[config.mk]
export PLATFORM = asap7
export DESIGN_NAME = cov_sum_accumulator_flat
export DESIGN_NICKNAME = d
export VERILOG_FILES = /design/src/rtl/cov_pkg.sv /design/src/rtl/cov_sum_accumulator_if.sv /design/src/rtl/cov_popcount_chunk.sv /design/src/rtl/cov_sum_accumulator.sv /design/src/flat_wrapper.sv
export SDC_FILE = /design/constraint.sdc
export NUM_CORES = 1
export LEC_CHECK = 0
export ABC_AREA = 1
export ABC_CLOCK_PERIOD_IN_PS = 995
export BUFFER_PORTS_ARGS = -buffer_cell BUFx2_ASAP7_75t_R
export CAP_MARGIN = 25
export CORE_MARGIN = 1
export CORE_UTILIZATION = 25
export CORNER = WC
export DETAILED_ROUTE_END_ITERATION = 8
export GPL_TIMING_DRIVEN = 0
export HOLD_SLACK_MARGIN = 12.0
export PLACE_DENSITY_LB_ADDON = 0.05
export RECOVER_POWER = 25
export SYNTH_ARGS = -nofsm -noshare
export SYNTH_HDL_FRONTEND = slang
export SYNTH_SLANG_ARGS = --single-unit
[constraint.sdc]
# times in ps, capacitances in fF
create_clock -name clock -period 995 [get_ports clock]
set_input_delay 199 -clock clock [delete_from_list [all_inputs] [get_ports clock]]
set_output_delay 199 -clock clock [all_outputs]
set_load 5 [all_outputs]
[src/rtl/cov_pkg.sv]
// Shared definitions for the coverage-sum accumulator and its consumers:
// default output width, partial-popcount sizing and a popcount helper.
package cov_pkg;

    // Width of the coverage sum, also used by the monitor's cov input.
    localparam int COV_W_DEFAULT  = 30;

    // Default chunk size and the resulting partial-count width.
    localparam int CHUNK_DEFAULT  = 16;
    localparam int PART_W_DEFAULT = $clog2(CHUNK_DEFAULT) + 1;

    // Widest chunk the popcount helper can handle.
    localparam int MAX_CHUNK      = 64;

    // Partial-count width for an arbitrary chunk size.
    function automatic int cov_part_w(input int chunk);
        return $clog2(chunk) + 1;
    endfunction

    // Number of set bits in a MAX_CHUNK-bit vector. Narrower callers
    // zero-extend their operand.
    function automatic logic [7:0] cov_popcount(input logic [MAX_CHUNK-1:0] v);
        logic [7:0] cnt;
        cnt = '0;
        for (int i = 0; i < MAX_CHUNK; i++) begin
            cnt = cnt + {7'b0, v[i]};
        end
        return cnt;
    endfunction

endpackage

[src/rtl/cov_sum_accumulator_if.sv]
// Hit-vector input and coverage-count output bundle of the accumulator.
interface cov_sum_accumulator_if
    import cov_pkg::*;
#(
    parameter int NUM_POINTS = 64,
    parameter int COV_W      = COV_W_DEFAULT
);
    logic                  clear;
    logic                  hit_valid;
    logic [NUM_POINTS-1:0] hit_vec;
    logic [COV_W-1:0]      cov_sum;
    logic                  cov_new;
    logic                  cov_full;

    // Driver side: harness / instrumented DUT.
    modport master (
        output clear, hit_valid, hit_vec,
        input  cov_sum, cov_new, cov_full
    );

    // Accumulator side.
    modport slave (
        input  clear, hit_valid, hit_vec,
        output cov_sum, cov_new, cov_full
    );
endinterface

[src/rtl/cov_popcount_chunk.sv]
// Registered popcount of one CHUNK-bit slice of the first-hit vector,
// carrying the pipeline valid alongside the partial count.
module cov_popcount_chunk
    import cov_pkg::*;
#(
    parameter int CHUNK  = CHUNK_DEFAULT,
    parameter int PART_W = $clog2(CHUNK) + 1
) (
    input  logic              clock,
    input  logic              reset,
    input  logic              clear,
    input  logic              in_vld,
    input  logic [CHUNK-1:0]  in_bits,
    output logic [PART_W-1:0] part,
    output logic              vld
);

    generate
        if (CHUNK > MAX_CHUNK || CHUNK < 1) begin : g_bad_chunk
            $error("cov_popcount_chunk: CHUNK out of range");
        end
    endgenerate

    logic [MAX_CHUNK-1:0] bits_ext;
    logic [PART_W-1:0]    part_d, part_q;
    logic                 vld_d, vld_q;

    // Zero-extend the slice and compute the next partial count.
    always_comb begin
        bits_ext             = '0;
        bits_ext[CHUNK-1:0]  = in_bits;
        part_d               = PART_W'(cov_popcount(bits_ext));
        vld_d                = in_vld;
        if (clear) begin
            part_d = '0;
            vld_d  = 1'b0;
        end
    end

    // Stage-2 register for this chunk.
    always_ff @(posedge clock) begin
        if (!reset) begin
            part_q <= '0;
            vld_q  <= 1'b0;
        end else begin
            part_q <= part_d;
            vld_q  <= vld_d;
        end
    end

    assign part = part_q;
    assign vld  = vld_q;

endmodule

[src/rtl/cov_sum_accumulator.sv]
// Three-stage coverage accumulator: sticky seen bitmap and first-hit
// extraction, chunked popcount, then saturating accumulation.
module cov_sum_accumulator
    import cov_pkg::*;
#(
    parameter int NUM_POINTS = 64,
    parameter int CHUNK      = CHUNK_DEFAULT,
    parameter int COV_W      = COV_W_DEFAULT
) (
    input  logic                  clock,
    input  logic                  reset,
    cov_sum_accumulator_if.slave  bus
);

    localparam int NCHUNK = NUM_POINTS / CHUNK;
    localparam int PART_W = cov_part_w(CHUNK);
    localparam int INC_W  = $clog2(NUM_POINTS + 1);

    generate
        if ((NUM_POINTS % CHUNK) != 0) begin : g_bad_chunking
            $error("cov_sum_accumulator: NUM_POINTS must be a multiple of CHUNK");
        end
        if (longint'(NUM_POINTS) >= (64'd1 << COV_W)) begin : g_bad_width
            $error("cov_sum_accumulator: NUM_POINTS must be below 2**COV_W");
        end
    endgenerate

    // Stage 1 state
    logic [NUM_POINTS-1:0] seen_d, seen_q;
    logic [NUM_POINTS-1:0] s1_new_d, s1_new_q;
    logic                  s1_vld_d, s1_vld_q;
    logic                  cov_full_d, cov_full_q;

    // Stage 2 outputs
    logic [PART_W-1:0]     s2_part [NCHUNK];
    logic [NCHUNK-1:0]     s2_vld_vec;
    logic                  s2_vld;

    // Stage 3 state
    logic [INC_W-1:0]      inc;
    logic [COV_W:0]        sum_wide;
    logic [COV_W-1:0]      cov_sum_d, cov_sum_q;
    logic                  cov_new_d, cov_new_q;

    // Stage 1: mark newly seen points; a clear discards the incoming vector.
    always_comb begin
        seen_d   = seen_q;
        s1_new_d = '0;
        s1_vld_d = 1'b0;
        if (bus.clear) begin
            seen_d = '0;
        end else if (bus.hit_valid) begin
            s1_new_d = bus.hit_vec & ~seen_q;
            seen_d   = seen_q | bus.hit_vec;
            s1_vld_d = 1'b1;
        end
        cov_full_d = &seen_d;
    end

    // Stage 1 registers; cov_full tracks seen on the same edge.
    always_ff @(posedge clock) begin
        if (!reset) begin
            seen_q     <= '0;
            s1_new_q   <= '0;
            s1_vld_q   <= 1'b0;
            cov_full_q <= 1'b0;
        end else begin
            seen_q     <= seen_d;
            s1_new_q   <= s1_new_d;
            s1_vld_q   <= s1_vld_d;
            cov_full_q <= cov_full_d;
        end
    end

    // Stage 2: one registered popcount per chunk.
    generate
        for (genvar gi = 0; gi < NCHUNK; gi++) begin : g_chunk
            cov_popcount_chunk #(
                .CHUNK  (CHUNK),
                .PART_W (PART_W)
            ) u_chunk (
                .clock   (clock),
                .reset   (reset),
                .clear   (bus.clear),
                .in_vld  (s1_vld_q),
                .in_bits (s1_new_q[gi*CHUNK +: CHUNK]),
                .part    (s2_part[gi]),
                .vld     (s2_vld_vec[gi])
            );
        end
    endgenerate

    // All chunk valids carry the same stage-1 valid.
    assign s2_vld = &s2_vld_vec;

    // Stage 3: add the partials and accumulate with saturation.
    always_comb begin
        inc = '0;
        for (int k = 0; k < NCHUNK; k++) begin
            inc = inc + INC_W'(s2_part[k]);
        end
        sum_wide  = {1'b0, cov_sum_q} + (COV_W+1)'(inc);
        cov_sum_d = cov_sum_q;
        cov_new_d = 1'b0;
        if (bus.clear) begin
            cov_sum_d = '0;
        end else if (s2_vld && (inc != '0)) begin
            cov_sum_d = sum_wide[COV_W] ? {COV_W{1'b1}} : sum_wide[COV_W-1:0];
            cov_new_d = 1'b1;
        end
    end

    // Stage 3 registers.
    always_ff @(posedge clock) begin
        if (!reset) begin
            cov_sum_q <= '0;
            cov_new_q <= 1'b0;
        end else begin
            cov_sum_q <= cov_sum_d;
            cov_new_q <= cov_new_d;
        end
    end

    assign bus.cov_sum  = cov_sum_q;
    assign bus.cov_new  = cov_new_q;
    assign bus.cov_full = cov_full_q;

endmodule

[src/flat_wrapper.sv]
// flat-port wrapper written by rule: the top's interface ports become plain ports
module cov_sum_accumulator_flat import cov_pkg::*;
#(
    parameter int NUM_POINTS = 64,
    parameter int CHUNK      = CHUNK_DEFAULT,
    parameter int COV_W      = COV_W_DEFAULT
)
  (clock, reset, bus_clear, bus_hit_valid, bus_hit_vec, bus_cov_sum, bus_cov_new, bus_cov_full);
  cov_sum_accumulator_if #(.NUM_POINTS(NUM_POINTS), .COV_W(COV_W)) bus_i ();
  input  logic clock;
  input  logic reset;
  input wire logic [$bits(bus_i.clear)-1:0] bus_clear;
  input wire logic [$bits(bus_i.hit_valid)-1:0] bus_hit_valid;
  input wire logic [$bits(bus_i.hit_vec)-1:0] bus_hit_vec;
  output wire logic [$bits(bus_i.cov_sum)-1:0] bus_cov_sum;
  output wire logic [$bits(bus_i.cov_new)-1:0] bus_cov_new;
  output wire logic [$bits(bus_i.cov_full)-1:0] bus_cov_full;
  assign bus_i.clear = bus_clear;
  assign bus_i.hit_valid = bus_hit_valid;
  assign bus_i.hit_vec = bus_hit_vec;
  assign bus_cov_sum = bus_i.cov_sum;
  assign bus_cov_new = bus_i.cov_new;
  assign bus_cov_full = bus_i.cov_full;
  cov_sum_accumulator #(.NUM_POINTS(NUM_POINTS), .CHUNK(CHUNK), .COV_W(COV_W)) u_core (.clock(clock), .reset(reset), .bus(bus_i));
endmodule
==> reports/qor.txt, run 1 <==
M2 WL: 1.23 mm
Nets: 1242
Max-cap viol count: 0
1st-pass router iterations: 2
Die Wd: 24.4 um
Vias: 7899
Reg2Reg Setup Slack: 25 ps
Area share of the largest cell type after synthesis: 42.2%
Ys Warns: 1
Share of layout cells above drive strength 1: 32.3%
Avg WL per Cell: 2.18 um
Die span in y: 24.4 um
CTS tree: built
Worst-skew pair later-pin latency: 121 ps
Final Hold Fails: 0
DR WL M3: 1.37 mm
M4 WL: 135 um
CTS sink cnt: 182
Overall routed net length: 2.83 mm
Cell Rows: 82
Drc violations: 0
Final setup fails: 0
Fin crit period: 970 ps
Clock buffer count from CTS: 17
Fin util: 30.2%
Ports: 100
Worst EP arrival: 1080 ps
RSZ-0062 raised after global routing: yes
Syn-to-layout area delta: 18.8%
Worst-path clk slew: 22 ps
RR Endpoint: u_core.bus.cov_sum[19]
Worst Setup Start Kind: flip-flop
Max IR drop VDD: 0.000968 V
Grt ovf: 0
Post-synth top cells: INVx1 (204), DFFHQNx1 (182), AND3x1 (99)
Post-synth top area cell: DFFHQNx1
Post-Syn Instances: 972
Die ar.: 597 sq um
Hold-fix buffers, CTS: 0
Hold Slack: 72.8 ps
Final Slew Violations: 0
First-pass GRT wire length: 4.28 mm
Pin count of the biggest net entering global routing: 19
Vias in the first global route: 7823
ANT cells: 0
Detailed Place HPWL: 2.22 mm
Initial core utilization: 25.4%
# fillers: 2304
Clk buf depth: 2
Slew @ Worst Pin: 131 ps
Reg2Reg Depth: 20
CP Max Fanout: 5
Hold crit path type: reg -> reg
Lkg Pwr: 1.91 uW
Fmax: 1030 MHz
Worst endpoint required time: 1105 ps
Port bufs: 99
Fin crit share: 97.5%
Initial DRC Count: 149
CP startpoint: u_core.g_chunk[0].u_chunk.part[0]
Placeable core area: 495 sq um
Syn Area/Cell: 0.129 sq um
Total track usage: 6.03%
Via density: 6.09
Clk root buf: BUFx8
Mapped Nets: 1093
GPL Wtd Cong: 0.521
Sequential element share of the synthesized area: 42.2%
Skew final: 11.6 ps
Post-synth ARST share: 0%
Setup CP Type: reg -> reg
Slew headroom: 59.0%
Distinct cell type count after synthesis: 36
Synthesized area: 126 sq um
Top_reg_cell synth: DFFHQNx1
CTS H-tree depth: 4
Setup crit end kind: flip-flop
Seq cells post-synth: 182
Status: complete, no violations
Pwr Density: 2730 nW/um^2
Count leader, synth: INVx1
Setup crit end: u_core.bus.cov_sum[19]
Worst flop-to-flop path startpoint: u_core.g_chunk[0].u_chunk.part[0]
Synth area leaders: DFFHQNx1 (42%), FAx1 (8.6%), INVx1 (7.1%)
Final ANT Viol Nets: 0
==> logic make-up (layout without fill, tap and decap cells) <==
family,after synthesis,count (layout),synth area share [%]
and+or+nand+nor,317,318,23.3
buffers and inverters,241,402,9.59
DFF,182,182,42.2
AOI/OAI and AO/OA,143,143,11.7
adders and majority gates,53,53,8.60
xor gates and xnor gates,36,36,4.60
==> worst min-delay path by stage <==
stage	start	end	slack [ps]	cells after the start
floorplan	u_core.s1_vld_q	u_core.g_chunk[3].u_chunk.vld	72	1
global placement	u_core.s1_vld_q	u_core.g_chunk[3].u_chunk.vld	74	1
detailed placement	u_core.s1_vld_q	u_core.g_chunk[3].u_chunk.vld	74	1
CTS	u_core.s1_vld_q	u_core.g_chunk[3].u_chunk.vld	74	1
global route	u_core.seen_q[13]	u_core.s1_new_q[13]	78	1
finish	u_core.s1_vld_q	u_core.g_chunk[3].u_chunk.vld	73	1
==> where the power goes <==
group | leakage (uW) | switching, uW | total (uW) | internal, uW
Combinational | 1.29 | 24.3 | 45.6 | 20.0
Sequential | 0.471 | 2.51 | 180 | 177
Clock | 0.147 | 81.9 | 182 | 99.8
==> critical path: stages, from the launching register on <==
cell and delay, ps:
DFFHQNx1 83, NOR2x1 32, FAx1 48, XOR2x2 54, FAx1 104, FAx1 63, INVx2 26, FAx1 87
BUFx3 41, INVx1 21, FAx1 30, INVx1 33, FAx1 31, INVx1 29, AOI21x1 22, OAI21x1 46
AND2x4 47, AND3x2 48, XOR2x2 43, OA21x2 36, OA21x2 36
==> metrics by stage <==
step           worst slack (ps)  total power [uW]  cell area, sq um  cells  setup TNS [ps]
6_report                   25.2               407               149   1298               0
5_1_grt                   -22.4               421               149   1298            -208
4_1_cts                -0.00777               412               148   1281        -0.00777
3_5_place_dp               -147               231               138   1235           -3390
3_3_place_gp               -148               231               138   1235           -3364
2_1_floorplan             -25.6               221               126    972            -211
==> timing repair <==
item                                    4_1_cts  5_1_grt
resized for setup                             2       14
pin swaps                                    10       26
endpoints found under the setup margin       30       30
setup buffers                                14       15
gates cloned                                  0        2
==> per-layer routing <==
layer	vias up	GRT usage [%]	part of all wire, %
M6	0	0	0
M1	3200	-	-
M7	-	0	0
M2	4359	13.4	43
M5	2	2.05	3.3
M3	249	12.0	48
M4	89	2.02	4.8
==> cells in the final DEF (no fill, tap or decap), drive strengths merged <==
cell	instances
INV	220
DFFHQN	182
BUF	175
AND3	101
AND2	72
NOR2	66
AO21	61
FA	53
NAND2	40
OA21	36
XOR2	30
AOI21	29
AND4	20
OAI21	11
CKINVDC	7
XNOR2	6
OR4	5
OR2	4
OR3	3
AOI211	3
AND5	3
AOI221	2
NAND3	2
AO221	1
OR5	1
NOR3	1
==> state kept, by name, summed over array words and instances, names as in the netlist <==
name                         flops
u_core.g_chunk.u_chunk.part     20
u_core.s1_vld_q                  1
u_core.bus.cov_sum              30
u_core.bus.cov_full              1
u_core.seen_q                   64
u_core.g_chunk.u_chunk.vld       1
u_core.bus.cov_new               1
u_core.s1_new_q                 64
==> layout make-up <==
type,count,area (sq um),area share [%]
buffer,28,2.49,1.67
clock buffer,18,5.42,3.63
clock inverter,14,2.92,1.95
inverter,213,9.64,6.45
multi-input combinational,550,61.3,41.0
sequential,182,53.1,35.5
tap,164,4.78,3.20
timing repair buffer,129,9.77,6.54
(Power assumes the default switching activity.)
==> inputs of run 2 (changes only) <==
- PLACE_DENSITY: unset -> 0.44
- PLACE_DENSITY_LB_ADDON: 0.05 -> unset
==> reports/qor.txt, run 2 (synthesis gave the netlist of run 1 again) <==
Total track usage: 5.64%
Min-delay src: u_core.s1_vld_q
Most common cell after layout, fill and taps aside: INVx1
CTS sink cnt: 182
Status: complete, no violations
CTS tree: built
Clock buffer count from CTS: 17
Final ANT Viol Nets: 0
Skew final: 12.0 ps
CP most frequent cell: FAx1
Slew @ Worst Pin: 174 ps
Fin crit period: 964 ps
Final setup fails: 0
Fin util: 30.2%
Setup CP Type: reg -> reg
Max IR drop VDD: 0.000948 V
Lkg Pwr: 1.91 uW
Worst-path clk slew: 22 ps
Vias in the first global route: 7783
Setup crit end kind: flip-flop
Clk buf depth: 2
CP startpoint: u_core.g_chunk[1].u_chunk.part[0]
Nets: 1237
Hold-fix buffers, CTS: 0
Detailed Place HPWL: 2.08 mm
M2 WL: 1.13 mm
CTS H-tree depth: 4
Cell area after layout: 149 sq um
Share of layout cells above drive strength 1: 32.2%
CP peak stage delay: 92 ps
Clk root buf: BUFx8
DR WL M3: 1.27 mm
Ports: 100
ANT cells: 0
Max-cap viol count: 0
Commonest cells after routing, fill and taps aside: INVx1 (202), DFFHQNx1 (182), BUFx2 (139), AND3x1 (96), AND2x2 (67)
Worst Setup Start Kind: flip-flop
RSZ-0062 raised after global routing: yes
CP Max Fanout: 5
GPL Wtd Cong: 0.528
M4 WL: 157 um
Pin count of the biggest net entering global routing: 18
Die ar.: 597 sq um
Grt ovf: 0
Syn-to-layout area delta: 18.8%
Worst endpoint required time: 1088 ps
Placeable core area: 495 sq um
Via density: 6.08
Die Wd: 24.4 um
Fin crit share: 96.8%
Initial DRC Count: 104
Avg WL per Cell: 2.03 um
Initial core utilization: 25.4%
CP max-delay cell: FAx1
Final Hold Fails: 0
Port bufs: 99
Overall routed net length: 2.63 mm
Cell Rows: 82
Pwr Density: 2770 nW/um^2
Worst-skew pair later-pin latency: 120 ps
Die span in y: 24.4 um
Fmax: 1040 MHz
Vias: 7864
Worst EP arrival: 1057 ps
Hold crit path type: reg -> reg
CP cell instances: NOR2x1, FAx1, INVx1, FAx1, BUFx2, XOR2x2, INVx2, FAx1, FAx1, FAx1, INVx1, FAx1, INVx1, AOI21x1, OAI21x1, AND2x4, AND3x4, XOR2x2, OA21x2, OA21x2
1st-pass router iterations: 3
Drc violations: 0
Worst flop-to-flop path startpoint: u_core.g_chunk[1].u_chunk.part[0]
Final Slew Violations: 0
First-pass GRT wire length: 4.07 mm
Placement Cell Area: 138 sq um
Slew headroom: 45.6%
[run 2: layout make-up]
cell class,count,area (sq um)
Sequential cell,182,53.1
Tap cell,164,4.78
Buffer,28,2.49
Fill cell,2238,346
Inverter,213,9.65
Multi-Input combinational cell,549,61.6
Clock inverter,11,2.32
Timing Repair Buffer,125,9.39
Clock buffer,21,6.09
[run 2: where the power goes]
part	switching [uW]	internal, uW
clock network	79.0	109
registers	2.54	177
logic	24.1	19.8
total	106	306
[run 2: stage by stage]
stage                     total power, uW  setup TNS (ps)  std cells  hold WS, ps  worst slack (ps)
after global placement                230           -2823       1235         71.9              -126
after global routing                  426            -367       1293         68.1             -35.7
after CTS                             417               0       1280         65.5              3.37
final                                 413               0       1293         65.2              31.4
after detailed placement              230           -3027       1235         72.1              -132
after floorplan                       221            -211        972         71.7             -25.6
[run 2: metal layers]
metal	GRT usage (%)	vias to the layer above	share of wire (%)
M1	-	3187	-
M2	12.6	4341	43
M3	11.1	273	48
M4	2.13	63	6.0
M5	1.74	0	2.6
M6	0	0	0
M7	0	-	0
[run 2: critical path, delay by kind of cell, from the launching register on]
| kind | cells | cell delay [ps] |
|---|---|---|
| compound gates | 4 | 115 |
| flops | 1 | 86 |
| fa+ha+maj | 6 | 356 |
| buf+inv | 5 | 157 |
| xor+xnor | 2 | 104 |
| simple gates | 3 | 118 |
[run 2: timing repair]
item                                    4_1_cts  5_1_grt
endpoints found under the setup margin       30       27
resized for setup                             1       21
hold endpoints to repair                      0        0
setup buffers                                13       14
pin swaps                                     9       31
[run 2: path summary, 6_finish.rpt]
| path | to | slack [ps] | depth (start not counted) |
|---|---|---|---|
| setup / recovery | u_core.bus.cov_sum[19] | 31 | 20 |
| hold / removal | u_core.g_chunk[3].u_chunk.vld | 65 | 1 |
| setup reg to reg | u_core.bus.cov_sum[19] | 31 | 20 |
| hold reg to reg | u_core.g_chunk[3].u_chunk.vld | 65 | 1 |
==> inputs of run 3 (changes only) <==
- ABC_AREA: 1 -> 0
==> reports/qor.txt, run 3 <==
Fmax: 909 MHz
Distinct cell type count after synthesis: 40
Pin count of the biggest net entering global routing: 19
Skew final: 19.5 ps
Clk root buf: BUFx8
Fin util: 30.2%
Vias in the first global route: 7253
Clock power frac: 45.9%
CP cell instances: OR2x2, INVx2, FAx1, XNOR2x2, XNOR2x2, FAx1, FAx1, INVx1, FAx1, INVx1, FAx1, INVx1, FAx1, MAJx2, MAJx2, OR4x1, AO21x1, BUFx6f, OR3x1, OA211x2, OR3x2
Initial core utilization: 25.1%
Sequential share of power: 43.4%
Top_reg_cell synth: DFFHQNx1
Slew headroom: 45.3%
Most common cell after layout, fill and taps aside: DFFHQNx1
Setup CP Type: reg -> reg
First-pass GRT wire length: 4.08 mm
Post-synth top cells: DFFHQNx1 (182), INVx1 (182), AND2x2 (77)
Syn-to-layout area delta: 20.2%
Seq cells post-synth: 182
Ports: 100
Worst-path clk slew: 22 ps
Die span in y: 24.0 um
Worst-skew pair later-pin latency: 125 ps
RSZ-0062 raised after global routing: yes
Post-synth top area cell: DFFHQNx1
Synthesized area: 121 sq um
Final ANT Viol Nets: 0
Lkg Pwr: 1.89 uW
Share of layout cells above drive strength 1: 37.5%
Post-Syn Instances: 898
Avg WL per Cell: 2.17 um
Setup crit end kind: flip-flop
Nets: 1176
Final Slew Violations: 0
Final Hold Fails: 0
CP most frequent cell: FAx1
Area share of the largest cell type after synthesis: 44.0%
1st-pass router iterations: 4
Syn Area/Cell: 0.134 sq um
Via density: 6.19
Placeable core area: 479 sq um
Initial DRC Count: 131
Grt ovf: 0
Detailed Place HPWL: 2.05 mm
Failing checks: setup timing
CP peak stage delay: 83 ps
Pre-CTS setup slack: -226 ps
Slew @ Worst Pin: 175 ps
Final setup fails: 30
Synth area leaders: DFFHQNx1 (44%), FAx1 (9.0%), INVx1 (6.6%)
Commonest cells after routing, fill and taps aside: DFFHQNx1 (182), INVx1 (178), BUFx2 (156), AND2x2 (78), AND3x1 (74)
Die ar.: 574 sq um
Pwr Density: 2860 nW/um^2
CTS sink cnt: 182
Sequential element share of the synthesized area: 44.0%
Worst Setup Start Kind: flip-flop
Comb pwr share: 10.7%
P_sw: 106 uW
Vias: 7611
Top delay family on crit path: adder cells
Ys Warns: 1
Die Wd: 24.0 um
ANT cells: 0
Internal: 307 uW
Max IR drop VDD: 0.00191 V
CTS tree: built
Port bufs: 98
Mapped Nets: 1019
Hold-fix buffers, CTS: 0
Overall routed net length: 2.67 mm
Fin crit period: 1100 ps
Cell Rows: 81
Crit path buffers/inverters: 5
Fin crit share: 111%
GPL Wtd Cong: 0.523
Drc violations: 0
Setup TNS Final: -2302 ps
CP Max Fanout: 7
Sw Share: 25.5%
Total track usage: 5.82%
Post-synth ARST share: 0%
Status: complete, but fails checks
Max-cap viol count: 0
CP max-delay cell: FAx1
Hold crit path type: reg -> reg
Clock buffer count from CTS: 17
Setup WS post-layout: -105 ps
CTS H-tree depth: 4
Worst EP arrival: 1203 ps
Clk buf depth: 2
Worst endpoint required time: 1098 ps
==> run 3: cell families after synthesis <==
logic type	count (synthesis)	share of synthesized area, %
xor+xnor	38	5.08
flops	182	44.0
compound gates	125	10.4
buf+inv	217	9.08
simple gates	271	21.2
fa+ha+maj	65	10.3
==> run 3: path summary, 6_finish.rpt <==
| check | startpoint | end | slack, ps | cells after the start |
|---|---|---|---|---|
| min reg2reg | u_core.s1_vld_q | u_core.g_chunk[3].u_chunk.vld | 68 | 1 |
| max reg2reg | u_core.g_chunk[1].u_chunk.part[0] | u_core.bus.cov_sum[27] | -105 | 21 |
| max | u_core.g_chunk[1].u_chunk.part[0] | u_core.bus.cov_sum[27] | -105 | 21 |
| min | u_core.s1_vld_q | u_core.g_chunk[3].u_chunk.vld | 68 | 1 |
==> run 3: cell type report <==
cell class / count / area [sq um]
Buffer: 31 / 2.62
Clock buffer: 20 / 6.02
Clock inverter: 12 / 2.86
Fill cell: 2111 / 335
Inverter: 182 / 8.02
Multi-Input combinational cell: 500 / 56.8
Sequential cell: 182 / 53.1
Tap cell: 162 / 4.72
Timing Repair Buffer: 141 / 10.8
==> run 3: stage by stage <==
step	instances	power, uW	instance area [sq um]	hold slack (ps)
finish	1230	415	145	68.1
global route	1230	427	145	71.0
CTS	1221	418	144	68.9
detailed placement	1158	230	133	74.2
global placement	1158	230	133	75.2
floorplan	898	219	121	71.7
==> run 3: power by group through the flow <==
stage                     combinational, uW  sequential, uW  clock [uW]
after global routing                   47.5             180         199
after floorplan                        34.1             185           0
after detailed placement               44.0             186           0
final                                  44.4             180         190
after CTS                              44.7             180         193
after global placement                 44.0             186           0
==> run 3: timing repair <==
action	CTS	global route
resized for setup	13	7
endpoints found under the setup margin	30	30
pin swaps	27	23
gates cloned	2	0
hold endpoints to repair	0	0
setup buffers	32	12
==> run 3: layer usage <==
metal / global-route usage [%] / routed length (um) / share of wire (%) / up-vias
M1: - / - / - / 3053
M2: 13.4 / 1180 / 44 / 4237
M3: 11.3 / 1270 / 48 / 261
M4: 2.05 / 156 / 5.8 / 60
M5: 1.76 / 65 / 2.4 / 0
M6: 0 / 0 / 0 / 0
M7: 0 / 0 / 0 / -
